File: src/rtl/emif_master_z.sv
// +--------------------------------------------------------------------------+
// | Module   : emif_master_z                                                 |
// | Function : single-word EMIF initiator with programmable setup, strobe,   |
// |            hold and turnaround timing.                                   |
// | Option   : `define EMIF_MASTER_ARDY_EN adds async ready + timeout.       |
// | Revision : 1.0 - initial release                                         |
// +--------------------------------------------------------------------------+
`default_nettype none

module emif_master_z #(
  parameter int unsigned SETUP_CYC  = 2,
  parameter int unsigned STROBE_CYC = 4,
  parameter int unsigned HOLD_CYC   = 2,
  parameter int unsigned TA_CYC     = 1
`ifdef EMIF_MASTER_ARDY_EN
  ,
  parameter int unsigned ARDY_TMO   = 64
`endif
) (
  input  logic        clk_100m,
  input  logic        rst_n,
  input  logic        cmd_valid,
  output logic        cmd_ready,
  input  logic        cmd_wr,
  input  logic [23:0] cmd_addr,
  input  logic [15:0] cmd_wdata,
  input  logic [1:0]  cmd_byten,
  output logic        rsp_valid,
  output logic [15:0] rsp_rdata,
  output logic        busy,
`ifdef EMIF_MASTER_ARDY_EN
  input  logic        emif_ardy_i,
  output logic        rsp_err,
`endif
  output logic [23:0] emif_addr_o,
  output logic [1:0]  emif_byten_o,
  output logic        emif_cen_o,
  output logic        emif_wen_o,
  output logic        emif_oen_o,
  output logic [15:0] emif_data_o,
  output logic        emif_data_oe,
  input  logic [15:0] emif_data_i
);

  typedef enum logic [2:0] {
    S_IDLE   = 3'd0,
    S_SETUP  = 3'd1,
    S_STROBE = 3'd2,
    S_HOLD   = 3'd3,
    S_TA     = 3'd4
  } state_t;

  localparam logic [7:0] c_setup_ld  = 8'(SETUP_CYC - 1);
  localparam logic [7:0] c_strobe_ld = 8'(STROBE_CYC - 1);
  localparam logic [7:0] c_hold_ld   = 8'(HOLD_CYC - 1);
  localparam logic [7:0] c_ta_ld     = (TA_CYC == 0) ? 8'd0 : 8'(TA_CYC - 1);

  state_t     r_state;
  logic [7:0] r_cnt;
  logic       r_wr;
  logic       w_cnt_zero;
  logic       w_strobe_done;

  assign w_cnt_zero = (r_cnt == 8'd0);
  assign busy       = ~cmd_ready;

`ifdef EMIF_MASTER_ARDY_EN
  logic        r_ardy_meta;
  logic        r_ardy_sync;
  logic [15:0] r_ext;
  logic        w_tmo;

  always_ff @(posedge clk_100m or negedge rst_n) begin
    if (!rst_n) begin
      r_ardy_meta <= 1'b0;
      r_ardy_sync <= 1'b0;
    end else begin
      r_ardy_meta <= emif_ardy_i;
      r_ardy_sync <= r_ardy_meta;
    end
  end

  // Minimum strobe first, then wait for ready or give up after ARDY_TMO extra cycles
  assign w_tmo         = (r_ext == 16'(ARDY_TMO));
  assign w_strobe_done = w_cnt_zero && (r_ardy_sync || w_tmo);
`else
  assign w_strobe_done = w_cnt_zero;
`endif

  always_ff @(posedge clk_100m or negedge rst_n) begin
    if (!rst_n) begin
      r_state      <= S_IDLE;
      r_cnt        <= 8'd0;
      r_wr         <= 1'b0;
      cmd_ready    <= 1'b1;
      rsp_valid    <= 1'b0;
      rsp_rdata    <= 16'd0;
      emif_addr_o  <= 24'd0;
      emif_byten_o <= 2'b11;
      emif_cen_o   <= 1'b1;
      emif_wen_o   <= 1'b1;
      emif_oen_o   <= 1'b1;
      emif_data_o  <= 16'd0;
      emif_data_oe <= 1'b0;
`ifdef EMIF_MASTER_ARDY_EN
      r_ext        <= 16'd0;
      rsp_err      <= 1'b0;
`endif
    end else begin
      rsp_valid <= 1'b0;
`ifdef EMIF_MASTER_ARDY_EN
      rsp_err   <= 1'b0;
`endif
      case (r_state)
        S_IDLE: begin
          if (cmd_valid) begin
            r_state      <= S_SETUP;
            r_cnt        <= c_setup_ld;
            r_wr         <= cmd_wr;
            cmd_ready    <= 1'b0;
            emif_addr_o  <= {cmd_addr[0], cmd_addr[23:1]};
            emif_byten_o <= cmd_byten;
            emif_cen_o   <= 1'b0;
            if (cmd_wr) begin
              emif_data_o  <= cmd_wdata;
              emif_data_oe <= 1'b1;
            end
          end
        end
        S_SETUP: begin
          if (w_cnt_zero) begin
            r_state    <= S_STROBE;
            r_cnt      <= c_strobe_ld;
            emif_wen_o <= ~r_wr;
            emif_oen_o <= r_wr;
`ifdef EMIF_MASTER_ARDY_EN
            r_ext      <= 16'd0;
`endif
          end else begin
            r_cnt <= r_cnt - 8'd1;
          end
        end
        S_STROBE: begin
          if (w_strobe_done) begin
            r_state    <= S_HOLD;
            r_cnt      <= c_hold_ld;
            emif_wen_o <= 1'b1;
            emif_oen_o <= 1'b1;
            if (!r_wr) begin
              rsp_rdata <= emif_data_i;
              rsp_valid <= 1'b1;
            end
`ifdef EMIF_MASTER_ARDY_EN
            rsp_err <= ~r_ardy_sync;
`endif
          end else if (!w_cnt_zero) begin
            r_cnt <= r_cnt - 8'd1;
          end
`ifdef EMIF_MASTER_ARDY_EN
          else begin
            r_ext <= r_ext + 16'd1;
          end
`endif
        end
        S_HOLD: begin
          if (w_cnt_zero) begin
            emif_cen_o   <= 1'b1;
            emif_byten_o <= 2'b11;
            emif_data_oe <= 1'b0;
            if (TA_CYC == 0) begin
              r_state   <= S_IDLE;
              cmd_ready <= 1'b1;
            end else begin
              r_state <= S_TA;
              r_cnt   <= c_ta_ld;
            end
          end else begin
            r_cnt <= r_cnt - 8'd1;
          end
        end
        S_TA: begin
          if (w_cnt_zero) begin
            r_state   <= S_IDLE;
            cmd_ready <= 1'b1;
          end else begin
            r_cnt <= r_cnt - 8'd1;
          end
        end
        default: begin
          r_state   <= S_IDLE;
          cmd_ready <= 1'b1;
        end
      endcase
    end
  end

endmodule

`default_nettype wire

File: config.mk
export PLATFORM = ihp-sg13g2
export DESIGN_NAME = emif_master_z
export DESIGN_NICKNAME = d
export VERILOG_FILES = /design/src/rtl/emif_master_z.sv
export SDC_FILE = /design/constraint.sdc
export NUM_CORES = 1
export LEC_CHECK = 0
export ABC_AREA = 1
export BUFFER_PORTS_ARGS = -buffer_cell sg13g2_buf_4
export CORE_MARGIN = 25
export CORE_UTILIZATION = 40
export DETAILED_ROUTE_END_ITERATION = 6
export MAX_ROUTING_LAYER = Metal4
export PLACE_DENSITY = 0.7
export SYNTH_ARGS = -nofsm -noshare
export SYNTH_HDL_FRONTEND = slang
export SYNTH_SLANG_ARGS = --single-unit
File: constraint.sdc
create_clock -name clk_100m -period 1.79 [get_ports clk_100m]
set_input_delay 0.0895 -clock clk_100m [delete_from_list [all_inputs] [get_ports clk_100m]]
set_output_delay 0.0895 -clock clk_100m [all_outputs]
set_load 0.05 [all_outputs]
### After elaboration in Yosys (flattened, before gate mapping)

Cells that the tools add are included.
Widths: inputs -> output; s select.

| storage, ports and cells | value |
|---|---|
| register bits | 76 |
| input port bits | 62 |
| output and inout bits | 65 |
| word-level logic and storage cells | 72 |

| cells by class | value |
|---|---|
| $add $sub $neg | 1 |
| equal/unequal tests | 10 |
| multiplexer cells | 30 |
| bitwise gates (word level) | 3 |
| reductions and logical operators | 15 |

Operators by type and width:

| operator | count |
|---|---|
| $mux 8 | 5 |
| $pmux 8 s5 | 1 |
| $mux 3 | 5 |
| $pmux 3 s5 | 1 |
| $reduce_and 3->1 | 5 |
| $ne 2x2->1 const B | 6 |
| $mux 1 | 10 |
| $logic_not 8->1 | 1 |
| $pmux 1 s2 | 4 |
| $sub 8x1->8 const B | 1 |
| $eq 3x2->1 const B | 2 |
| $reduce_and 5->1 | 1 |
| $reduce_bool 5->1 | 1 |
| $mux 2 | 2 |
| $pmux 2 s2 | 1 |
| $reduce_and 2->1 | 2 |
| $reduce_and 4->1 | 1 |
| $reduce_bool 2->1 | 2 |
| $eq 3x1->1 const B | 1 |
| $eq 3x3->1 const B | 1 |
| $logic_not 3->1 | 1 |
| $not 1->1 | 3 |
| $pmux 1 s3 | 1 |
| $reduce_or 3->1 | 1 |

### Logic depth before layout (Yosys ltp)

Gate-level depths: netlist of the first run.

| logic depth | value |
|---|---|
| word-level depth | 4 |
| mapped depth | 12 |
| gate-level depth less buffers | 10 |

### Worst setup path after synthesis of the first run

OpenSTA, ideal clock, no wires.

| path | value |
|---|---|
| path kind | reg-to-reg |
| start point | register r_cnt[1] |
| end point | register rsp_rdata[10] |
| library setup time | 121 ps |
| arrival | 1170 ps |
| required time | 1669 ps |
| slack | 499 ps |
| stages on the path, launching flop included | 11 |
| path buffers | 3 |
| period minus slack after synthesis | 1291 ps |
| cell sequence | dfrbpq_1 > nor2_2 > nand3_1 > nor3_2 > nand3_1 > buf_4 > inv_4 > nand3_1 > buf_4 > buf_8 > mux2_1 |

| on the way | value |
|---|---|
| cells in the longest elaborated chain, start to end | 2 |

Ends and longest elaborated chain:

| what | line | text |
|---|---|---|
| from (decl) | 59 | `logic [7:0] r_cnt;` |
| from (signal assigned) | 118 | `r_cnt <= c_setup_ld;` |
| from (signal assigned) | 133 | `r_cnt <= c_strobe_ld;` |
| from (signal assigned) | 140 | `r_cnt <= r_cnt - 8'd1;` |
| $logic_not 8->1 | 64 | `assign w_cnt_zero = (r_cnt == 8'd0);` |
| $reduce_and 3->1 (no line) | n/a |  |
| to (signal assigned) | 150 | `rsp_rdata <= emif_data_i;` |
| to (decl) | 29 | `output logic [15:0] rsp_rdata,` |

No other way between the ends.
A chain may end at the register's enable or synchronous reset.

### Worst setup path in the final report of the first run

| path | value |
|---|---|
| start point | register r_cnt[0] |
| end point | register r_cnt[5] |

| on the way | value |
|---|---|
| cells in the longest elaborated chain, start to end | 4 |

Ends and longest elaborated chain:

| what | line | text |
|---|---|---|
| $sub 8x1->8 or $logic_not 8->1 (tied branches) | n/a |  |
| $mux 8 | n/a |  |
| $mux 8 | 144 | `if (w_strobe_done) begin` |
| $pmux 8 s5 (*) | 114 | `case (r_state)` |

Mark *: on every way between the ends. The rest lies on a longest branch, timed or not.

==> results of run 1 <==
-- worst paths after layout --
kind	endpoint	cells after the start
min in group asynchronous	emif_addr_o[5]$_DFFE_PN0P_	2
max in group asynchronous	emif_addr_o[19]$_DFFE_PN0P_	5
setup / recovery	r_cnt[5]$_DFFE_PN0P_	12
hold reg to reg	r_cnt[7]$_DFFE_PN0P_	2
setup reg to reg	r_cnt[5]$_DFFE_PN0P_	12
hold / removal	r_wr$_DFFE_PN0P_	3
-- layer usage --
metal / vias to the layer above / global-route usage, %
Metal4: 0 / 0
Metal1: 1368 / -
Metal5: - / -
Metal3: 35 / 9.17
Metal2: 1135 / 18.0
-- state kept, by name (all words and copies together) (netlist names) --
name and count:
emif_wen_o 1, r_state 3, emif_cen_o 1, r_cnt 8, emif_addr_o 24, r_wr 1
emif_data_oe 1, rsp_rdata 16, cmd_ready 1, emif_byten_o 2, emif_oen_o 1, rsp_valid 1
emif_data_o 16
-- synthesized netlist by cell type, drive strengths merged --
cell	count	area, µm²
dfrbpq	76	3720
o21ai	8	72.6
nand4	1	10.9
nor2	7	54.4
a21oi	5	45.4
nor3	3	34.5
nor2b	7	63.5
buf	9	98.0
xnor2	5	72.6
mux2	56	1020
nand3	9	81.6
nand2	43	312
and2	1	9.07
nand2b	7	63.5
inv	24	136
-- report_power, final --
part	switching, mW	internal [mW]
Clock	0.435	0.679
Combinational	0.184	0.224
Sequential	0.0233	2.34
-- area by class of cell --
type	count	area [µm²]
repair buffers	211	3000
inverters	24	136
multi-input cells	152	1840
clock buffers	17	392
fillers	639	4890
flip-flops and latches	76	3720
clock inverters	4	21.8
-- cell families after synthesis --
logic type / Yosys count
XOR/XNOR: 5
AND/OR/NAND/NOR: 78
multiplexers: 56
flip-flops: 76
AO/OA/AOI/OAI: 13
buffers and inverters: 33
-- worst max-delay path: cells and delay by family (launching register included) --
| family | cells | cell delay [ns] |
|---|---|---|
| simple gates | 10 | 0.95 |
| buf+inv | 2 | 0.33 |
| flops | 1 | 0.21 |
==> flow_summary.ini, run 1 <==
[sta]
setup_violations = 0
setup_ws_ns = 0.190
slew_headroom_pct = 88.8
max_clock_freq_mhz = 625
finalCriticalPeriod_ns = 1.60
fin_crit_sh_pct = 89.4
rsz0062_at_grt = no
maxSlewViolCount = 0
fin_skew_ns = 0.00689
fin_setup_tns_ns = 0
whs_ns = 0.0711
drv_fanout = 1
hold_viol = 0
worst_slew_pin_slew_ns = 0.281

[power_and_ir_drop]
p_per_area_nw_per_um2 = 426
ir_drop_mv = 5.07
finalPower_mw = 3.88
p_leak_nw = 400

[route]
routed.top_layer = Metal4
drtPass1Iterations = 4
ant_nets = 0
drt_iter0_markers = 101
routed_wirelength_mm = 13.6
wl_metal3_mm = 5.23
avgViaCountPerCell = 5.24
drc = 0
route.metal4.wl_um = 244
wire_per_inst_um = 28.2
vias = 2538
metal2_length_mm = 8.16

[layout]
final_util_pct = 65.1
num_antenna_cells = 0
final_layout_size_suffix_gt1_share_pct = 31.6
layout.cells.non_filler = 484
final_area_um2 = 9110
final_common_cell = buf_4
area_delta_synth_final_pct = 57.3
final_nets = 544
final_cell_mix = buf_4, dfrbpq_1, dlygate4sd3_1

[synth]
synth_comb_area_leader = multiplexers
synthCells = 261
synthMuxAreaShare_pct = 17.5
synth_xor_area_share_pct = 1.25
synth.distinct_cells = 21
synth_nets = 323
syn_avg_cell_area_um2 = 22.2
ys_seq_area_share_pct = 64.3
ys_seq_elements = 76
synth_compound_area_share_pct = 2.04
syn_area_um2 = 5790
yosysWarnings = 1
yosys.area_share.simple_pct = 10.9

[status]
violations = fanout limit
status = finished with violations

[die]
floorplan.rows = 31
io_pins = 127
taps = 0
start_util_pct = 41.4
die_y_um = 170
core_um2 = 14000
die_area_um2 = 29000
chipWidth_um = 170

[placement]
portBuffers = 126
place_ws_ns = 0.185
dp.cells = 404
gp_congestion = 0.680
place_area_um2 = 7740
hpwl_mm = 10.3

[setup_path]
critPathCaptureType = flop
arrival_ns = 1.82
path_class = reg2reg
cpMostUsedCell = nand2_1
r2r_start = r_cnt[0]$_DFFE_PN0P_
critPathLaunch = r_cnt[0]$_DFFE_PN0P_
worst_setup_path_start_kind = flop
crit_chain = nor2_2, nand3_1, nor3_2, nand3_1, buf_1, nand2_1, nand2_1, nand2_1, buf_1, nor2b_1, nand2_1, nand2_1
cp_max_fo = 7
critPathMaxStageDelay_ns = 0.21
cp_slowest_cell = dfrbpq_1
reg2reg_slack_ns = 0.19
cp.required_ns = 2.01

[global_route]
first_global_vias = 2795
overflow = 0
grt_pass1_wl_mm = 20.3
antenna_found_initial = 0
grt_max_degree = 17
grt_util_all_layers_pct = 9.06

[clock_tree]
cts_setup_buffers = 0
clock_latency_ns = 0.33
cts.clk_slew.worst_paths_ns = 0.03
cts-hold-fix-buffers = 59
cts.repair.resized = 0
clockRootBuffer = buf_4
tritoncts = built
h-tree-depth = 4
clockBufferDepth = 2
cts.sinks = 76
numCtsBuffers = 17

[job]
max_cap_violations = 0

[worst_hold_path]
hold_start = cmd_wr
hp-class = in2reg
No activity file was read; power rests on OpenSTA's default activity.
==> run 2, diff against run 1 <==
Settings changed: CORE_UTILIZATION 40 to 31, GPL_TIMING_DRIVEN set to 0, PLACE_DENSITY 0.7 to 0.57.
==> flow_summary.ini, run 2 (synthesis gave the netlist of run 1 again) <==
[layout]
nFillCells = 964
num_antenna_cells = 0
final_layout_size_suffix_gt1_share_pct = 31.6
final_common_cell = buf_4
regMostFlops = emif_addr_o
top_regs = emif_addr_o x24, emif_data_o x16, rsp_rdata x16
regArea_um2 = 3720
largest_register_ffs = 24
final_cell_mix = buf_4, dfrbpq_1, dlygate4sd3_1
area_delta_synth_final_pct = 58.0
final_util_pct = 50.9
multi_input_area_um2 = 1840
final_nets = 548

[setup_path]
arrival_ns = 1.86
worst_setup_path_start_kind = flop
cp_max_fo = 8
cp.required_ns = 2.00
reg2reg_slack_ns = 0.14
critPathCaptureType = flop
path_class = reg2reg

[route]
vias = 2477
avgViaCountPerCell = 5.08
routed_wirelength_mm = 13.9
drtPass1Iterations = 4
drt_iter0_markers = 75
drc = 0
wire_per_inst_um = 28.5
ant_nets = 0

[clock_tree]
clockRootBuffer = buf_4
tritoncts = built
cts.sinks = 76
numCtsBuffers = 17
h-tree-depth = 4
clock_latency_ns = 0.33
clockBufferDepth = 2
cts.clk_slew.worst_paths_ns = 0.03

[die]
start_util_pct = 32.2
die_y_um = 187
floorplan.rows = 35
core_um2 = 18000
taps = 0
die_area_um2 = 34900
io_pins = 127
chipWidth_um = 187

[sta]
finalCriticalPeriod_ns = 1.65
drv_fanout = 1
maxSlewViolCount = 0
hold_viol = 0
slew_headroom_pct = 89.5
fin_skew_ns = 0.00431
fin_crit_sh_pct = 92.4
rsz0062_at_grt = no
max_clock_freq_mhz = 605
setup_ws_ns = 0.136
whs_ns = 0.0766
worst_slew_pin_slew_ns = 0.263
fin_setup_tns_ns = 0
setup_violations = 0

[placement]
portBuffers = 126
place_ws_ns = 0.0500
hpwl_mm = 10.9
gp_congestion = 0.671

[global_route]
first_global_vias = 2821
grt_max_degree = 17
overflow = 0
antenna_found_initial = 0
grt_util_all_layers_pct = 7.58
grt_pass1_wl_mm = 20.6

[power_and_ir_drop]
finalPower_mw = 3.88
ir_drop_mv = 5.62
p_leak_nw = 641
p_per_area_nw_per_um2 = 424

[status]
violations = fanout limit
status = finished with violations

[job]
max_cap_violations = 0

[worst_hold_path]
hp-class = in2async
## run 2: changes by cell type in the layout (fill, tap and decap cells not counted)
| cell | previous run | this run |
|---|---|---|
| buf_1 | 19 | 23 |
| buf_2 | 5 | 4 |
| buf_4 | 129 | 130 |
| buf_8 | 16 | 17 |
| dlygate4sd3_1 | 59 | 58 |
## run 2: critical path, cell delays in order, from the launching register on
cell and delay (ns):
dfrbpq_1 0.21, nor2_2 0.09, nand3_1 0.11, buf_4 0.10, nor3_2 0.12, nand3_1 0.10, buf_4 0.12, inv_4 0.04
nand3_1 0.07, buf_4 0.12, buf_8 0.09, buf_1 0.17, mux2_1 0.19
## run 2: per-stage QoR
stage / instance area (µm²) / std cells
final: 9160 / 488
after global routing: 9160 / 488
after CTS: 9140 / 487
after detailed placement: 7770 / 408
after global placement: 7620 / 387
after floorplan: 5790 / 261
## run 2: area by class of cell
class,count,area share [%]
buffer,9,1.07
clock buffer,17,4.28
clock inverter,4,0.238
inverter,24,1.49
multi-input combinational,152,20.1
sequential,76,40.7
timing repair buffer,206,32.2
## run 2: final timing paths
check,depth (start not counted),startpoint,to
worst max-delay path,12,r_cnt[0]$_DFFE_PN0P_,rsp_rdata[13]$_DFFE_PN0P_
worst min-delay path,2,rst_n,r_cnt[3]$_DFFE_PN0P_
min in group clk_100m,5,cmd_wr,emif_data_oe$_DFFE_PN0P_
max in group asynchronous,4,rst_n,emif_addr_o[18]$_DFFE_PN0P_
worst min register to register,2,r_cnt[7]$_DFFE_PN0P_,r_cnt[7]$_DFFE_PN0P_
worst max register to register,12,r_cnt[0]$_DFFE_PN0P_,rsp_rdata[13]$_DFFE_PN0P_
## run 2: per-layer routing
layer   up-vias  routed length [µm]  global-route usage (%)  part of all wire, %
Metal5        -                   0                       -                    0
Metal2     1085                7950                    13.7                   57
Metal1     1376                   -                       -                    -
Metal4        0                 123                   0.117                 0.89
Metal3       16                5810                    8.59                   42
## run 2: what timing repair did
item	CTS	global route
endpoints found under the setup margin	0	19
hold endpoints to repair	58	0
hold buffers	58	0
resized for setup	0	3
setup buffers	0	1
## run 2: power breakdown
part           switching (mW)  internal [mW]  total [mW]
sequential             0.0225           2.33        2.36
combinational           0.182          0.221       0.403
clock                   0.439          0.679        1.12
total                   0.643           3.23        3.88
==> run 3, diff against run 2 <==
Settings changed: CORE_UTILIZATION 31 to 45, PLACE_DENSITY 0.57 to 0.77.
==> flow_summary.ini, run 3 (synthesis gave the netlist of run 1 again) <==
[placement]
place_area_um2 = 7770
gp_congestion = 0.706
portBuffers = 126
place_ws_ns = 0.107
hpwl_mm = 10.5
dp.cells = 407

[die]
start_util_pct = 46.9
taps = 0
chipWidth_um = 163
die_area_um2 = 26700
die_y_um = 163
floorplan.rows = 29
io_pins = 127
core_um2 = 12400

[setup_path]
path_class = reg2reg
cp.required_ns = 1.99
cp_max_fo = 8
critPathCaptureType = flop
worst_setup_path_start_kind = flop
arrival_ns = 1.83
reg2reg_slack_ns = 0.17

[global_route]
grt_pass1_wl_mm = 21.4
grt_max_degree = 17
first_global_vias = 2867
grt_util_all_layers_pct = 10.4
antenna_found_initial = 0
overflow = 0

[clock_tree]
tritoncts = built
numCtsBuffers = 17
clockBufferDepth = 2
cts.clk_slew.worst_paths_ns = 0.04
h-tree-depth = 4
clockRootBuffer = buf_4
clock_latency_ns = 0.33
cts.sinks = 76

[layout]
regArea_um2 = 3720
area_delta_synth_final_pct = 57.9
final_common_cell = buf_4
regMostFlops = emif_addr_o
final_layout_size_suffix_gt1_share_pct = 31.1
multi_input_area_um2 = 1840
final_area_um2 = 9150
final_nets = 548
layout.cells.non_filler = 488
top_regs = emif_addr_o x24, emif_data_o x16, rsp_rdata x16
num_antenna_cells = 0
final_util_pct = 74.0
nFillCells = 471
final_cell_mix = buf_4, dfrbpq_1, dlygate4sd3_1
largest_register_ffs = 24

[power_and_ir_drop]
ir_drop_mv = 4.37
finalPower_mw = 3.88
p_per_area_nw_per_um2 = 424
p_leak_nw = 303

[job]
max_cap_violations = 0

[status]
status = finished with violations
violations = fanout limit

[sta]
fin_skew_ns = 0.00503
rsz0062_at_grt = no
slew_headroom_pct = 89.7
fin_crit_sh_pct = 90.8
setup_ws_ns = 0.165
worst_slew_pin_slew_ns = 0.258
hold_viol = 0
drv_fanout = 1
finalCriticalPeriod_ns = 1.62
setup_violations = 0
maxSlewViolCount = 0
whs_ns = 0.0912
fin_setup_tns_ns = 0
max_clock_freq_mhz = 616

[route]
routed_wirelength_mm = 14.5
wire_per_inst_um = 29.7
ant_nets = 0
drtPass1Iterations = 4
drt_iter0_markers = 104
vias = 2613
avgViaCountPerCell = 5.35
drc = 0

[worst_hold_path]
hp-class = in2reg
-- run 3: cell types whose count changed in the layout (fill, tap and decap cells not counted) --
| cell | delta |
|---|---|
| buf_1 | +2 |
| buf_2 | -1 |
| buf_4 | -1 |
-- run 3: path summary, 6_finish.rpt --
| kind | start | end | cells past startpoint |
|---|---|---|---|
| max | r_cnt[0]$_DFFE_PN0P_ | rsp_rdata[9]$_DFFE_PN0P_ | 11 |
| min | cmd_wr | emif_data_oe$_DFFE_PN0P_ | 5 |
| max reg2reg | r_cnt[0]$_DFFE_PN0P_ | rsp_rdata[9]$_DFFE_PN0P_ | 11 |
| max in group asynchronous | rst_n | emif_addr_o[21]$_DFFE_PN0P_ | 4 |
| min in group asynchronous | rst_n | r_cnt[4]$_DFFE_PN0P_ | 2 |
| min reg2reg | r_cnt[7]$_DFFE_PN0P_ | r_cnt[7]$_DFFE_PN0P_ | 2 |
-- run 3: area by class of cell --
cell class | instances | share of cell area [%]
Clock buffer | 17 | 4.28
Sequential cell | 76 | 40.7
Multi-Input combinational cell | 152 | 20.1
Buffer | 9 | 1.07
Inverter | 24 | 1.49
Timing Repair Buffer | 206 | 32.1
Clock inverter | 4 | 0.238
-- run 3: repair_timing --
| item | CTS | global route |
|---|---|---|
| setup buffers | 0 | 2 |
| resized for setup | 0 | 2 |
| hold buffers | 58 | 0 |
| setup endpoints to repair | 0 | 15 |
| endpoints found under the hold margin | 58 | 0 |
-- run 3: power by group --
group          internal [mW]  total (mW)  switching, mW
clock network          0.679        1.11          0.431
registers               2.34        2.36         0.0242
logic                  0.221       0.412          0.190
total                   3.23        3.88          0.645
-- run 3: critical path, stage by stage, from the launching register on --
cell and delay [ns]:
dfrbpq_1 0.22, nor2_2 0.09, nand3_1 0.17, nor3_2 0.15, nand3_1 0.10, buf_4 0.12
inv_4 0.04, nand3_1 0.08, buf_4 0.13, buf_8 0.09, buf_2 0.13, mux2_1 0.19
-- run 3: per-layer routing --
layer	wire length, µm	track usage [%]
Metal5	0	-
Metal4	132	0.137
Metal3	5780	10.9
Metal2	8600	20.0
